==> config.mk <==
export PLATFORM = ihp-sg13g2
export DESIGN_NAME = pc_rx_framer
export DESIGN_NICKNAME = d
export VERILOG_FILES = /design/src/rtl/pc_rx_framer.sv
export SDC_FILE = /design/constraint.sdc
export NUM_CORES = 1
export LEC_CHECK = 0
export ABC_AREA = 0
export BUFFER_PORTS_ARGS = -buffer_cell sg13g2_buf_1
export CORE_MARGIN = 20
export CORE_UTILIZATION = 50
export CTS_BUF_LIST = sg13g2_buf_16
export CTS_CLUSTER_DIAMETER = 50
export DETAILED_ROUTE_END_ITERATION = 10
export GPL_TIMING_DRIVEN = 0
export PLACE_DENSITY_LB_ADDON = 0.3
export SETUP_SLACK_MARGIN = 0.5
export SLEW_MARGIN = 20
export SYNTH_ARGS = -nofsm -noshare
export SYNTH_HDL_FRONTEND = slang
export SYNTH_SLANG_ARGS = --single-unit
==> constraint.sdc <==
create_clock -name i_clock -period 1.7 [get_ports i_clock]
set_input_delay 0.51 -clock i_clock [delete_from_list [all_inputs] [get_ports i_clock]]
set_output_delay 0.51 -clock i_clock [all_outputs]
set_load 0.05 [all_outputs]
==> src/rtl/pc_rx_framer.sv <==
// pc_rx_framer: RESYNC/MAGIC framing of the uart_rx byte stream, word packing and FWFT FIFO.
// Optional statistics counters are enabled by defining PC_RX_FRAMER_STATS_EN.
module pc_rx_framer #(
    parameter int unsigned WORD_BYTES = 4,
    parameter int unsigned FIFO_DEPTH = 16,
    parameter int unsigned MSB_FIRST  = 1,
    parameter logic [31:0] RESYNC_SEQ = 32'h416FDC1E,
    parameter logic [31:0] MAGIC_SEQ  = 32'hD78C1B74
) (
    input  logic                              i_clock,
    input  logic                              i_reset,
    input  logic [7:0]                        i_rx_byte,
    input  logic                              i_rx_byte_valid,
    input  logic                              i_read_next_word_cmd,
    output logic [8*WORD_BYTES-1:0]           o_fifo_output_word,
    output logic                              o_fifo_is_empty_sig,
    output logic                              o_fifo_is_full_sig,
    output logic [$clog2(FIFO_DEPTH):0]       o_fifo_level,
    output logic                              o_start_packet_sig,
    output logic                              o_overflow_sig,
`ifdef PC_RX_FRAMER_STATS_EN
    output logic [15:0]                       o_resync_count,
    output logic [15:0]                       o_packet_count,
    output logic [15:0]                       o_drop_count,
`endif
    output logic [1:0]                        o_state
);

    localparam int unsigned W  = 8 * WORD_BYTES;
    localparam int unsigned AW = $clog2(FIFO_DEPTH);
    localparam int unsigned LW = AW + 1;
    localparam int unsigned CW = $clog2(WORD_BYTES) + 1;

    typedef enum logic [1:0] {
        ST_IDLE = 2'd0,
        ST_PRE  = 2'd1,
        ST_DATA = 2'd2
    } state_t;

    state_t          r_state;
    logic [23:0]     r_history;
    logic [CW-1:0]   r_pack_count;
    logic [W-1:0]    r_pack_word;
    logic            r_wr_pending;
    logic [W-1:0]    r_wr_word;
    logic            r_start_packet;

    logic [W-1:0]    r_mem [FIFO_DEPTH];
    logic [AW-1:0]   r_rd_ptr;
    logic [AW-1:0]   r_wr_ptr;
    logic [LW-1:0]   r_level;
    logic            r_overflow;

    logic [31:0]     w_hist_next;
    logic            w_resync_hit;
    logic            w_magic_hit;
    logic [W-1:0]    w_pack_next;
    logic            w_byte_last;
    logic            w_full;
    logic            w_empty;
    logic            w_pop;
    logic            w_push;
    logic            w_drop;

    // Only the three previous bytes are stored; the incoming byte completes the 32-bit window.
    assign w_hist_next  = {r_history, i_rx_byte};
    assign w_resync_hit = i_rx_byte_valid && (w_hist_next == RESYNC_SEQ);
    assign w_magic_hit  = i_rx_byte_valid && (w_hist_next == MAGIC_SEQ);
    assign w_byte_last  = (r_pack_count == CW'(WORD_BYTES - 1));

    generate
        if (WORD_BYTES == 1) begin : g_pack_single
            assign w_pack_next = i_rx_byte;
        end else if (MSB_FIRST != 0) begin : g_pack_msb
            assign w_pack_next = {r_pack_word[W-9:0], i_rx_byte};
        end else begin : g_pack_lsb
            assign w_pack_next = {i_rx_byte, r_pack_word[W-1:8]};
        end
    endgenerate

    always_ff @(posedge i_clock) begin
        if (i_reset) begin
            r_state        <= ST_IDLE;
            r_history      <= '0;
            r_pack_count   <= '0;
            r_pack_word    <= '0;
            r_wr_pending   <= 1'b0;
            r_wr_word      <= '0;
            r_start_packet <= 1'b0;
        end else begin
            r_start_packet <= 1'b0;
            r_wr_pending   <= 1'b0;
            if (i_rx_byte_valid) begin
                r_history <= w_hist_next[23:0];
                case (r_state)
                    ST_IDLE: begin
                        if (w_resync_hit) begin
                            r_state <= ST_PRE;
                        end
                    end
                    ST_PRE: begin
                        if (w_magic_hit) begin
                            r_state        <= ST_DATA;
                            r_start_packet <= 1'b1;
                            r_pack_count   <= '0;
                        end
                    end
                    ST_DATA: begin
                        // A resync drops the partial word; the matching byte itself is never packed.
                        if (w_resync_hit) begin
                            r_state      <= ST_PRE;
                            r_pack_count <= '0;
                        end else begin
                            r_pack_word <= w_pack_next;
                            if (w_byte_last) begin
                                r_pack_count <= '0;
                                r_wr_pending <= 1'b1;
                                r_wr_word    <= w_pack_next;
                            end else begin
                                r_pack_count <= r_pack_count + 1'b1;
                            end
                        end
                    end
                    default: r_state <= ST_IDLE;
                endcase
            end
        end
    end

    assign w_empty = (r_level == '0);
    assign w_full  = (r_level == LW'(FIFO_DEPTH));
    assign w_pop   = i_read_next_word_cmd && !w_empty;
    assign w_push  = r_wr_pending && (!w_full || w_pop);
    assign w_drop  = r_wr_pending && w_full && !w_pop;

    always_ff @(posedge i_clock) begin
        if (w_push) begin
            r_mem[r_wr_ptr] <= r_wr_word;
        end
    end

    always_ff @(posedge i_clock) begin
        if (i_reset) begin
            r_rd_ptr   <= '0;
            r_wr_ptr   <= '0;
            r_level    <= '0;
            r_overflow <= 1'b0;
        end else begin
            if (w_push) begin
                r_wr_ptr <= r_wr_ptr + 1'b1;
            end
            if (w_pop) begin
                r_rd_ptr <= r_rd_ptr + 1'b1;
            end
            case ({w_push, w_pop})
                2'b10:   r_level <= r_level + 1'b1;
                2'b01:   r_level <= r_level - 1'b1;
                default: r_level <= r_level;
            endcase
            if (w_drop) begin
                r_overflow <= 1'b1;
            end
        end
    end

`ifdef PC_RX_FRAMER_STATS_EN
    logic [15:0] r_resync_count;
    logic [15:0] r_packet_count;
    logic [15:0] r_drop_count;

    // Event counters saturate rather than wrap so a long capture never reads as quiet.
    always_ff @(posedge i_clock) begin
        if (i_reset) begin
            r_resync_count <= '0;
            r_packet_count <= '0;
            r_drop_count   <= '0;
        end else begin
            if (w_resync_hit && (r_resync_count != 16'hFFFF)) begin
                r_resync_count <= r_resync_count + 16'd1;
            end
            if (r_start_packet && (r_packet_count != 16'hFFFF)) begin
                r_packet_count <= r_packet_count + 16'd1;
            end
            if (w_drop && (r_drop_count != 16'hFFFF)) begin
                r_drop_count <= r_drop_count + 16'd1;
            end
        end
    end

    assign o_resync_count = r_resync_count;
    assign o_packet_count = r_packet_count;
    assign o_drop_count   = r_drop_count;
`endif

    assign o_fifo_output_word  = w_empty ? '0 : r_mem[r_rd_ptr];
    assign o_fifo_is_empty_sig = w_empty;
    assign o_fifo_is_full_sig  = w_full;
    assign o_fifo_level        = r_level;
    assign o_start_packet_sig  = r_start_packet;
    assign o_overflow_sig      = r_overflow;
    assign o_state             = r_state;

endmodule

# After elaboration in Yosys (flattened, before gate mapping)
# Memories as Yosys holds them, arrays and structs flattened. A register that Yosys moved wholly into a read port is not among the register bits.
# Cells that the tools add are included.
word_totals:
  output_inout_bits: 43
  input_bits: 12
  mem_bits_rw: 512
  mem_count: 1
  register_bits: 101
op_classes:
  muxes: 15
  n_eq_ne: 10
  bitwise: 4
  n_reduce_logical: 21
  add_sub_neg: 5
memory_table:
  columns: ["memory", "depth", "word_bits", "rd", "rd_clocked_by_memory_dff", "wr", "line", "rtl"]
  rows:
  - ["r_mem", 16, 32, 1, 1, 1, "48", "logic [W-1:0] r_mem [FIFO_DEPTH];"]
op_table:
  columns: ["operator", "count"]
  rows:
  - ["== test 32 x 31 -> 1 bit, second input constant", 1]
  - ["== test 32 bit, second input constant", 1]
  - ["two-way mux 32 bit", 1]
  - ["one-hot mux 5 bit (2 select lines)", 1]
  - ["two-way mux 3 bit", 3]
  - ["AND reduction 3 bit", 3]
  - ["adder 4 x 1 -> 4 bit, second input constant", 2]
  - ["two-way mux 4 bit", 2]
  - ["logical AND 1 bit", 6]
  - ["one-hot mux 3 bit (2 select lines)", 1]
  - ["adder 5 x 1 -> 5 bit, second input constant", 1]
  - ["== test 5 bit, second input constant", 1]
  - ["zero test 5 bit", 1]
  - ["subtractor 5 x 1 -> 5 bit, second input constant", 1]
  - ["== test 2 x 1 -> 1 bit, second input constant", 2]
  - ["== test 2 bit, second input constant", 2]
  - ["two-way mux 1 bit", 4]
  - ["two-way mux 2 bit", 2]
  - ["inverter 1 bit", 4]
  - ["one-hot mux 2 bit (2 select lines)", 1]
  - ["AND reduction 4 bit", 1]
  - ["nonzero test 2 bit", 2]
  - ["OR reduction 4 bit", 1]
  - ["adder 3 x 1 -> 3 bit, second input constant", 1]
  - ["other kinds (8)", 10]

# Depth between registers and ports, before layout
# Gate-level depths: netlist (run 1).
depth:
  depth_word: 7
  ltp_mapped: 11

# Least setup slack after synthesis (run 1)
# Ideal clock, no wire load.
synth_timing:
  kind: "reg2out"
  start: "register (tool-made name)"
  end: "output port o_fifo_output_word[14]"
  path_stages_with_launch: 7
  arrival_time_ps: 1313
  path_buffers: 2
  required_time_ps: 1190
  path_slack_ps: -123
  path_cell_list: "dfrbpq_1 -> buf_1 -> buf_1 -> mux4_1 -> mux2_1 -> a21oi_1 -> nor2_1"
synth_lines:
  columns: ["element", "line", "rtl"]
  rows:
  - ["to (decl)", "15", "output logic [8*WORD_BYTES-1:0] o_fifo_output_word,"]

==> reports/metrics.yaml, run 1 <==
grt_setup_unrepaired: "true"
antennaDiodeCount: 0
hold_path_depth: 2
failed_checks: "fanout limit, setup timing"
final-hold-violation-count: 0
syn-instance-count: 1956
fin_crit_sh: 1.26
total_leakage_power_nw: 2790
avgRoutedWirePerCell_um: 38.0
cell_count_after_placement: 2764
cts.reportedPaths.clkPinSlew_ps: 30
cp_data_arrival_time_ps: 1630
antenna_violations_before_repair: 0
max_clock_freq_mhz: 466
timing.hold.worst.class: "reg2reg"
max_slew.worst_pin.slew_ps: 336
ys_types: 34
ant_nets: 0
clock_latency_on_the_worst_skew_pair_ps: 370
wire_length_of_the_first_global_routing_pass_mm: 163
globalRoute.totalOverflow: 0
timing.critical_path.required_ps: 1190
layout-drive-gt1-share: 0.180
clockRootBuffer: "sg13g2_buf_16"
grt_start_max_net_pins: 17
status: "finished with violations"
fanout_violations: 1
die_area_um2: 133000
fp.dieW_um: 365
routed-via-count: 18300
highest_count_cells_in_the_layout_ignoring_fill_and_taps: "sg13g2_tiehi, sg13g2_dfrbpq_1, sg13g2_mux2_1, sg13g2_buf_16, sg13g2_buf_1"
floorplan.tapcells: 0
rows: 85
post-synth-top-area-cell: "sg13g2_dfrbpq_1"
critPathKind: "reg2out"
worstSetupStartpointType: "register"
cellPowerDensity_nw_per_um2: 548
io_pins: 55
cts-root-to-sink-buffers: 3
timing_max_transition_violations_final: 0
synth.yosys.seq_area_share: 0.573
syn-cell-area_um2: 52700
tns_ps: -22960
fillers: 4046
global_route_usage_over_all_layers: 0.110
final_nets: 2974
areaGrowthSynthToFinish_pct: 35.9
period_needed_ps: 2140
final_design_area_excluding_fillers_um2: 71700
final_wl_mm: 116
clock_tree.htree_level_count: 4
io_buffers: 47
power.total_mw: 39.3
die_h_um: 365
yosys.area.top_type_share: 0.573
vias_in_the_first_global_route: 19300
cts_inserted_buffers: 115
synth-seq-cells: 617
final_common_cell: "sg13g2_tiehi"
setup_ws_ps: -444
peakVddDrop_uv: 5830
detail_route.drc_violations: 0
routabilityCongestion: 0.464
synth.yosys.warnings: 1
initial_utilization: 0.506
reg2reg_depth: 15
dr.pass1.iters: 5
tritoncts: "built"
hpwl_after_detailed_placement_mm: 81.1
drt_first_iter_violations: 1008
clock_sinks: 617
dpl_cell_area_um2: 60200
drv.max_cap_violation_count: 0
fin_worst_skew_ps: 27.0
avg_inst_size_synth_um2: 27.0
number_of_hold_buffers_added_after_cts: 0
stdcell_count: 3044
cp_max_fo: 8
post_dr_vias_cell: 6.01
finalSetupViolCount: 277
slew_headroom: 0.866
synth.area.top_cells: "sg13g2_dfrbpq_1, sg13g2_mux2_1, sg13g2_mux4_1"
preCtsSetupSlack_ps: -964
core_area_um2: 104000
cp-end-kind: "output port"
## synthesized netlist by cell type (all sizes together)
| cell | number |
|---|---|
| xnor2 | 8 |
| and4 | 1 |
| mux4 | 155 |
| tiehi | 1 |
| or2 | 1 |
| o21ai | 4 |
| nand4 | 7 |
| nor2b | 70 |
| dfrbpq | 617 |
| nand3b | 4 |
| and2 | 31 |
| nand2 | 90 |
| buf | 226 |
| nor3 | 9 |
| mux2 | 548 |
| or4 | 2 |
| nand3 | 8 |
| inv | 12 |
| a21o | 1 |
| nor4 | 12 |
| a21oi | 70 |
| a22oi | 2 |
| xor2 | 4 |
| nand2b | 39 |
| nor2 | 34 |
## power breakdown
part	switching, mW	internal [mW]
Clock	5.32	11.4
Sequential	0.0313	19.8
Combinational	1.22	1.56
Total	6.57	32.7
## per-layer routing
layer | global-route usage | vias to the layer above | wire length, um
Metal2 | 0.274 | 8717 | 63300
Metal5 | 0 | - | 1
Metal3 | 0.174 | 390 | 48800
Metal4 | 0.00382 | 2 | 3440
Metal1 | - | 9175 | -
## worst paths after layout
check,start,to,slack (ps)
max,register,o_fifo_output_word[20],-440
min,o_overflow_sig,o_overflow_sig,290
max reg2reg,o_fifo_level[1],r_mem[4][10],-120
min reg2reg,o_overflow_sig,o_overflow_sig,290
## what timing repair did
action	4_1_cts	5_1_grt
pin swaps	18	18
gates cloned	0	0
resized for setup	398	111
setup buffers	37	44
endpoints found under the setup margin	645	657
## metrics by stage
step	hold WS, ps	utilization
floorplan	276	-
global placement	274	0.568
detailed placement	281	0.578
CTS	288	0.672
global route	313	0.687
finish	286	0.687
## flip-flops by register name (all words and copies together) (netlist names), named ones only
signal / count
o_fifo_level: 5
o_start_packet_sig: 1
r_wr_ptr: 4
r_wr_word: 32
r_history: 24
o_state: 2
o_overflow_sig: 1
r_wr_pending: 1
r_pack_word: 24
r_mem: 512
r_rd_ptr: 4
r_pack_count: 3
## final cells by class
class	count	area, um2	share of cell area
flip-flops and latches	617	30200	0.422
multi-input cells	1100	19600	0.274
clock buffers	131	5940	0.0829
repair buffers	273	5900	0.0824
plain buffers	226	4850	0.0677
tie cells	617	4480	0.0625
clock inverters	68	539	0.00752
inverters	12	94.3	0.00132
## worst max-delay path, stage by stage (launching register included)
cell             delay [ps]
sg13g2_dfrbpq_2         190
sg13g2_buf_8             90
sg13g2_buf_16           100
sg13g2_buf_16            80
sg13g2_buf_16            80
sg13g2_mux4_1           260
sg13g2_mux4_1           260
sg13g2_and2_2           120
sg13g2_buf_8             90
## kinds of logic after synthesis
group,count (synthesis),synth area share
compound gates,77,0.0134
xor+xnor,12,0.00330
buf+inv,238,0.0586
flops,617,0.573
mux,703,0.301
other cells,1,0.000138
simple gates,308,0.0509
Note: power is estimated with default switching activity, not from simulation.
==> run 2, diff against run 1 <==
- CORE_ASPECT_RATIO: unset -> 1.75
==> reports/metrics.yaml, run 2 (synthesis results as in run 1) <==
cell_count_after_placement: 2764  # unchanged
global_route_usage_over_all_layers: 0.111  # was 0.110
fanout_violations: 1  # unchanged
post_dr_vias_cell: 6.33  # was 6.01
preCtsSetupSlack_ps: -1150  # was -964 ps
timing.hold.worst.class: "reg2reg"  # unchanged
ant_nets: 0  # unchanged
dpl_cell_area_um2: 60200  # unchanged
largest_register: "r_mem"  # unchanged
reg2reg_depth: 13  # was 15
cp_top_family: "buffers and inverters"  # was multiplexers
cp_max_fo: 8  # unchanged
avgRoutedWirePerCell_um: 39.8  # was 38.0 um
layout-drive-gt1-share: 0.168  # was 0.180
clockRootBuffer: "sg13g2_buf_16"  # unchanged
status: "finished with violations"  # unchanged
cp_num_buf_inv: 5  # unchanged
cp-end-kind: "output port"  # unchanged
total_leakage_power_nw: 2810  # was 2790 nW
critical_path.max_stage_delay_ps: 240  # was 260 ps
cts-root-to-sink-buffers: 3  # unchanged
cp_data_arrival_time_ps: 1570  # was 1630 ps
core_area_um2: 104000  # about the same
largest_register_ff_count: 512  # unchanged
vias_in_the_first_global_route: 19000  # was 19.3k
worst_path_cell_trace: "buf_8 > buf_1 > buf_8 > buf_16 > mux4_1 > mux4_1 > and2_2 > buf_8"  # was buf_8 > buf_16 > buf_16 > buf_16 > mux4_1 > mux4_1 > and2_2 > buf_8
highest_layer: "Metal5"  # unchanged
fin_worst_skew_ps: 6.83  # was 27.0 ps
slew_headroom: 0.874  # was 0.866
cellPowerDensity_nw_per_um2: 503  # was 548 nW/um2
antennaDiodeCount: 0  # unchanged
final_nets: 2988  # was 2,974
cts.reportedPaths.clkPinSlew_ps: 20  # was 30 ps
io_pins: 55  # unchanged
rows: 112  # was 85
period_needed_ps: 2080  # was 2140 ps
die_area_um2: 134000  # was 133,000 um2
clock_sinks: 617  # unchanged
detailroute.wirelength.metal4_mm: 7.16  # was 3.44 mm
final_wl_mm: 119  # was 116 mm
tritoncts: "built"  # unchanged
clock_tree.htree_level_count: 4  # unchanged
wire_length_of_the_first_global_routing_pass_mm: 165  # was 163 mm
setup_ws_ps: -382  # was -444 ps
drv.max_cap_violation_count: 0  # unchanged
hold_path_depth: 2  # unchanged
hpwl_after_detailed_placement_mm: 87.8  # was 81.1 mm
detail_route.drc_violations: 0  # unchanged
grt_start_max_net_pins: 17  # unchanged
fin_crit_sh: 1.22  # was 1.26
final-hold-violation-count: 0  # unchanged
number_of_hold_buffers_added_after_cts: 0  # unchanged
floorplan.tapcells: 0  # unchanged
routabilityCongestion: 0.469  # was 0.464
initial_utilization: 0.508  # was 0.506
wirelength_metal2_mm: 70.9  # was 63.3 mm
finalSetupViolCount: 276  # was 277
crit_slowest_cell: "sg13g2_mux4_1"  # unchanged
max_slew.worst_pin.slew_ps: 315  # was 336 ps
grt_setup_unrepaired: "true"  # unchanged
stdcell_count: 2984  # was 3,044
cts_inserted_buffers: 96  # was 115
cp_common_cell: "sg13g2_buf_8"  # was sg13g2_buf_16
antenna_violations_before_repair: 0  # unchanged
largestRegisters: "r_mem (512), r_wr_word (32)"  # unchanged
io_buffers: 47  # unchanged
highest_count_cells_in_the_layout_ignoring_fill_and_taps: "sg13g2_tiehi, sg13g2_dfrbpq_1, sg13g2_mux2_1, sg13g2_buf_16, sg13g2_buf_1"  # unchanged
metal3WireLength_mm: 40.5  # was 48.8 mm
worst-path-stages: 8  # unchanged
clock_latency_on_the_worst_skew_pair_ps: 330  # was 370 ps
die_h_um: 470  # was 365 um
timing.critical_path.required_ps: 1190  # about the same
drt_first_iter_violations: 1154  # was 1,008
peakVddDrop_uv: 14200  # was 5830 uV
dr.pass1.iters: 7  # was 5
fp.dieW_um: 286  # was 365 um
critPathKind: "reg2out"  # unchanged
timing_max_transition_violations_final: 0  # unchanged
final_design_area_excluding_fillers_um2: 70000  # was 71,700 um2
areaGrowthSynthToFinish_pct: 32.7  # was 35.9%
max_clock_freq_mhz: 480  # was 466 MHz
final_common_cell: "sg13g2_tiehi"  # unchanged
worstSetupStartpointType: "register"  # unchanged
failed_checks: "fanout limit, setup timing"  # unchanged
routed-via-count: 18900  # was 18.3k
globalRoute.totalOverflow: 0  # unchanged
tns_ps: -19490  # was -22,960 ps
==> run 2: per-layer routing <==
| metal | global-route usage | up-vias |
|---|---|---|
| Metal1 | - | 9138 |
| Metal3 | 0.139 | 617 |
| Metal4 | 0.0103 | 10 |
| Metal5 | 0 | - |
| Metal2 | 0.314 | 9120 |
==> run 2: final timing paths <==
path              slack (ps)       startpoint                      to
setup / recovery        -380         register  o_fifo_output_word[18]
hold reg to reg          290   o_overflow_sig          o_overflow_sig
setup reg to reg         -70  o_fifo_level[0]             r_mem[4][7]
hold / removal           290   o_overflow_sig          o_overflow_sig
==> run 2: repair_timing <==
action | CTS | global route
pin swaps | 11 | 11
setup endpoints to repair | 647 | 655
gates resized for setup | 366 | 166
setup buffers | 29 | 85
==> run 2: worst register-to-register path, stage by stage (launching register included) <==
cell and delay, ps:
sg13g2_dfrbpq_2 180, sg13g2_buf_8 80, sg13g2_or4_1 230, sg13g2_buf_8 90, sg13g2_o21ai_1 200, sg13g2_buf_8 150, sg13g2_nand3b_1 80, sg13g2_buf_4 110
sg13g2_buf_1 80, sg13g2_nor3_2 40, sg13g2_buf_8 110, sg13g2_buf_16 80, sg13g2_buf_2 90, sg13g2_mux2_1 140
==> run 2: final cells by class <==
cell class	count	area [um2]
fillers	4211	33900
clock inverters	9	61.7
repair buffers	306	6230
tie cells	617	4480
clock buffers	97	4400
flip-flops and latches	617	30200
inverters	12	96.2
multi-input cells	1100	19700
plain buffers	226	4820
==> run 2: report_power, final <==
part / switching, mW / internal [mW] / total, mW
clock: 4.42 / 8.31 / 12.7
combinational: 1.22 / 1.44 / 2.66
sequential: 0.0320 / 19.8 / 19.8
total: 5.67 / 29.5 / 35.2
==> run 2: stage by stage <==
step,total power [mW],util,hold WS [ps]
after floorplan,21.4,-,276
after global placement,21.8,0.570,273
after detailed placement,22.0,0.580,284
after CTS,34.9,0.651,291
after global routing,35.8,0.674,313
final,35.2,0.674,286
==> run 3, diff against run 2 <==
- CORE_ASPECT_RATIO: 1.75 -> 1.5
- CORE_MARGIN: 20 -> 17
==> reports/metrics.yaml, run 3 (synthesis results as in run 1) <==
fillers: 4193  # was 4,211
slew_headroom: 0.867  # was 0.874
ant_nets: 0  # unchanged
final-hold-violation-count: 0  # unchanged
vias_in_the_first_global_route: 18900  # was 19.0k
rows: 104  # was 112
globalRoute.totalOverflow: 0  # unchanged
setup_ws_ps: -411  # was -382 ps
netSwitchingFraction: 0.162  # was 0.161
dr.pass1.iters: 6  # was 7
peakVddDrop_uv: 13900  # was 14,200 uV
layout-drive-gt1-share: 0.166  # was 0.168
cell_count_after_placement: 2764  # unchanged
final_nets: 2943  # was 2,988
routed-via-count: 18700  # was 18.9k
number_of_hold_buffers_added_after_cts: 0  # unchanged
global_route_usage_over_all_layers: 0.114  # was 0.111
timing_max_transition_violations_final: 0  # unchanged
antennaDiodeCount: 0  # unchanged
finalSetupViolCount: 283  # was 276
tritoncts: "built"  # unchanged
cp_common_cell: "sg13g2_buf_8"  # unchanged
globalRoutemetal4Util: 0.00661  # was 0.0103
critical_path.max_stage_delay_ps: 230  # was 240 ps
clockRootBuffer: "sg13g2_buf_16"  # unchanged
initial_utilization: 0.507  # was 0.508
seqPwrFrac: 0.533  # was 0.562
cp_data_arrival_time_ps: 1600  # was 1570 ps
cp_max_fo: 8  # unchanged
p_switching_mw: 6.01  # was 5.67 mW
io_pins: 55  # unchanged
total_leakage_power_nw: 2820  # was 2810 nW
final_wl_mm: 117  # was 119 mm
status: "finished with violations"  # unchanged
clock_latency_on_the_worst_skew_pair_ps: 340  # was 330 ps
die_area_um2: 129000  # was 134,000 um2
groute.layer.metal3.usage: 0.155  # was 0.139
critPathKind: "reg2out"  # unchanged
cts.reportedPaths.clkPinSlew_ps: 20  # about the same
avgRoutedWirePerCell_um: 39.4  # was 39.8 um
timing.critical_path.required_ps: 1190  # about the same
final_common_cell: "sg13g2_tiehi"  # unchanged
drt_first_iter_violations: 1301  # was 1,154
cts_inserted_buffers: 100  # was 96
cellPowerDensity_nw_per_um2: 528  # was 503 nW/um2
globalRoutemetal2Util: 0.314  # about the same
antenna_violations_before_repair: 0  # unchanged
timing.hold.worst.class: "reg2reg"  # unchanged
routabilityCongestion: 0.450  # was 0.469
clock_sinks: 617  # unchanged
hpwl_after_detailed_placement_mm: 85.6  # was 87.8 mm
fin_crit_sh: 1.24  # was 1.22
grt.busiest_layer: "Metal2"  # unchanged
cp_top_family: "buffers and inverters"  # unchanged
floorplan.tapcells: 0  # unchanged
wire_length_of_the_first_global_routing_pass_mm: 163  # was 165 mm
cts-root-to-sink-buffers: 3  # unchanged
detail_route.drc_violations: 0  # unchanged
drv.max_cap_violation_count: 0  # unchanged
combPwrFrac: 0.073  # was 0.076
stdcell_count: 2959  # was 2,984
worstSetupStartpointType: "register"  # unchanged
cp_num_buf_inv: 6  # was 5
die_h_um: 432  # was 470 um
highest_count_cells_in_the_layout_ignoring_fill_and_taps: "sg13g2_tiehi, sg13g2_dfrbpq_1, sg13g2_mux2_1, sg13g2_buf_16, sg13g2_buf_1"  # unchanged
period_needed_ps: 2110  # was 2080 ps
areaGrowthSynthToFinish_pct: 33.2  # was 32.7%
largestRegisters: "r_mem (512), r_wr_word (32)"  # unchanged
grt_setup_unrepaired: "true"  # unchanged
core_area_um2: 104000  # about the same
fanout_violations: 1  # unchanged
crit_slowest_cell: "sg13g2_mux4_1"  # unchanged
max_clock_freq_mhz: 474  # was 480 MHz
largest_register_ff_count: 512  # unchanged
cp-end-kind: "output port"  # unchanged
largest_register: "r_mem"  # unchanged
failed_checks: "fanout limit, setup timing"  # unchanged
preCtsSetupSlack_ps: -1180  # was -1150 ps
fp.dieW_um: 299  # was 286 um
post_dr_vias_cell: 6.31  # was 6.33
clock_tree.htree_level_count: 4  # unchanged
p_int_mw: 31.1  # was 29.5 mW
max_slew.worst_pin.slew_ps: 334  # was 315 ps
fin_worst_skew_ps: 11.1  # was 6.83 ps
grt_start_max_net_pins: 17  # unchanged
power.clock.fraction: 0.393  # was 0.362
worst_path_cell_trace: "buf_8 > buf_1 > buf_8 > buf_16 > buf_16 > mux4_1 > mux4_1 > and2_2 > buf_8"  # was buf_8 > buf_1 > buf_8 > buf_16 > mux4_1 > mux4_1 > and2_2 > buf_8
io_buffers: 47  # unchanged
## run 3: final cells by class
type	count	area, um2	share of cell area
inverters	12	78.0	0.00111
plain buffers	226	4880	0.0694
tie cells	617	4480	0.0637
multi-input cells	1100	19700	0.280
repair buffers	257	5600	0.0797
flip-flops and latches	617	30200	0.430
clock inverters	15	125	0.00178
clock buffers	115	5220	0.0742
## run 3: final timing paths
check / slack [ps] / cells after the start / endpoint / startpoint
max reg2reg: -130 / 14 / r_mem[4][20] / o_fifo_level[0]
min: 280 / 2 / o_overflow_sig / o_overflow_sig
max: -410 / 9 / o_fifo_output_word[1] / register
min reg2reg: 280 / 2 / o_overflow_sig / o_overflow_sig
## run 3: per-stage QoR
step | hold slack [ps] | util | cell area [um2] | setup TNS, ps | power, mW
after floorplan | 276 | - | 58800 | 0 | 21.4
after global placement | 273 | 0.569 | 59200 | -21020 | 21.8
after detailed placement | 284 | 0.579 | 60200 | -179320 | 22.0
after CTS | 291 | 0.656 | 68300 | -45860 | 36.8
after global routing | 307 | 0.676 | 70300 | -49480 | 37.7
final | 285 | 0.676 | 70300 | -25270 | 37.1
## run 3: power groups by stage
stage          combinational (mW)  sequential (mW)  clock [mW]
2_1_floorplan                1.42             20.0           0
3_5_place_dp                 2.11             19.9           0
3_3_place_gp                 1.89             19.9           0
5_1_grt                      2.85             19.8        15.1
6_report                     2.72             19.8        14.6
4_1_cts                      2.51             19.8        14.5
## run 3: worst reg2reg max path: cells and delay by family, from the launching register on
kind | cells | stage delay, ps
buf+inv | 9 | 860
simple gates | 3 | 340
mux | 1 | 150
compound gates | 1 | 200
flops | 1 | 190
## run 3: timing repair
item | CTS | global route
setup buffers | 15 | 50
gates resized for setup | 347 | 148
endpoints found under the setup margin | 628 | 653
pin swaps | 12 | 20
## run 3: per-layer routing
metal | routed length [um] | share of wire
Metal5 | 0 | 0
Metal4 | 4760 | 0.041
Metal3 | 42900 | 0.37
Metal2 | 69100 | 0.59
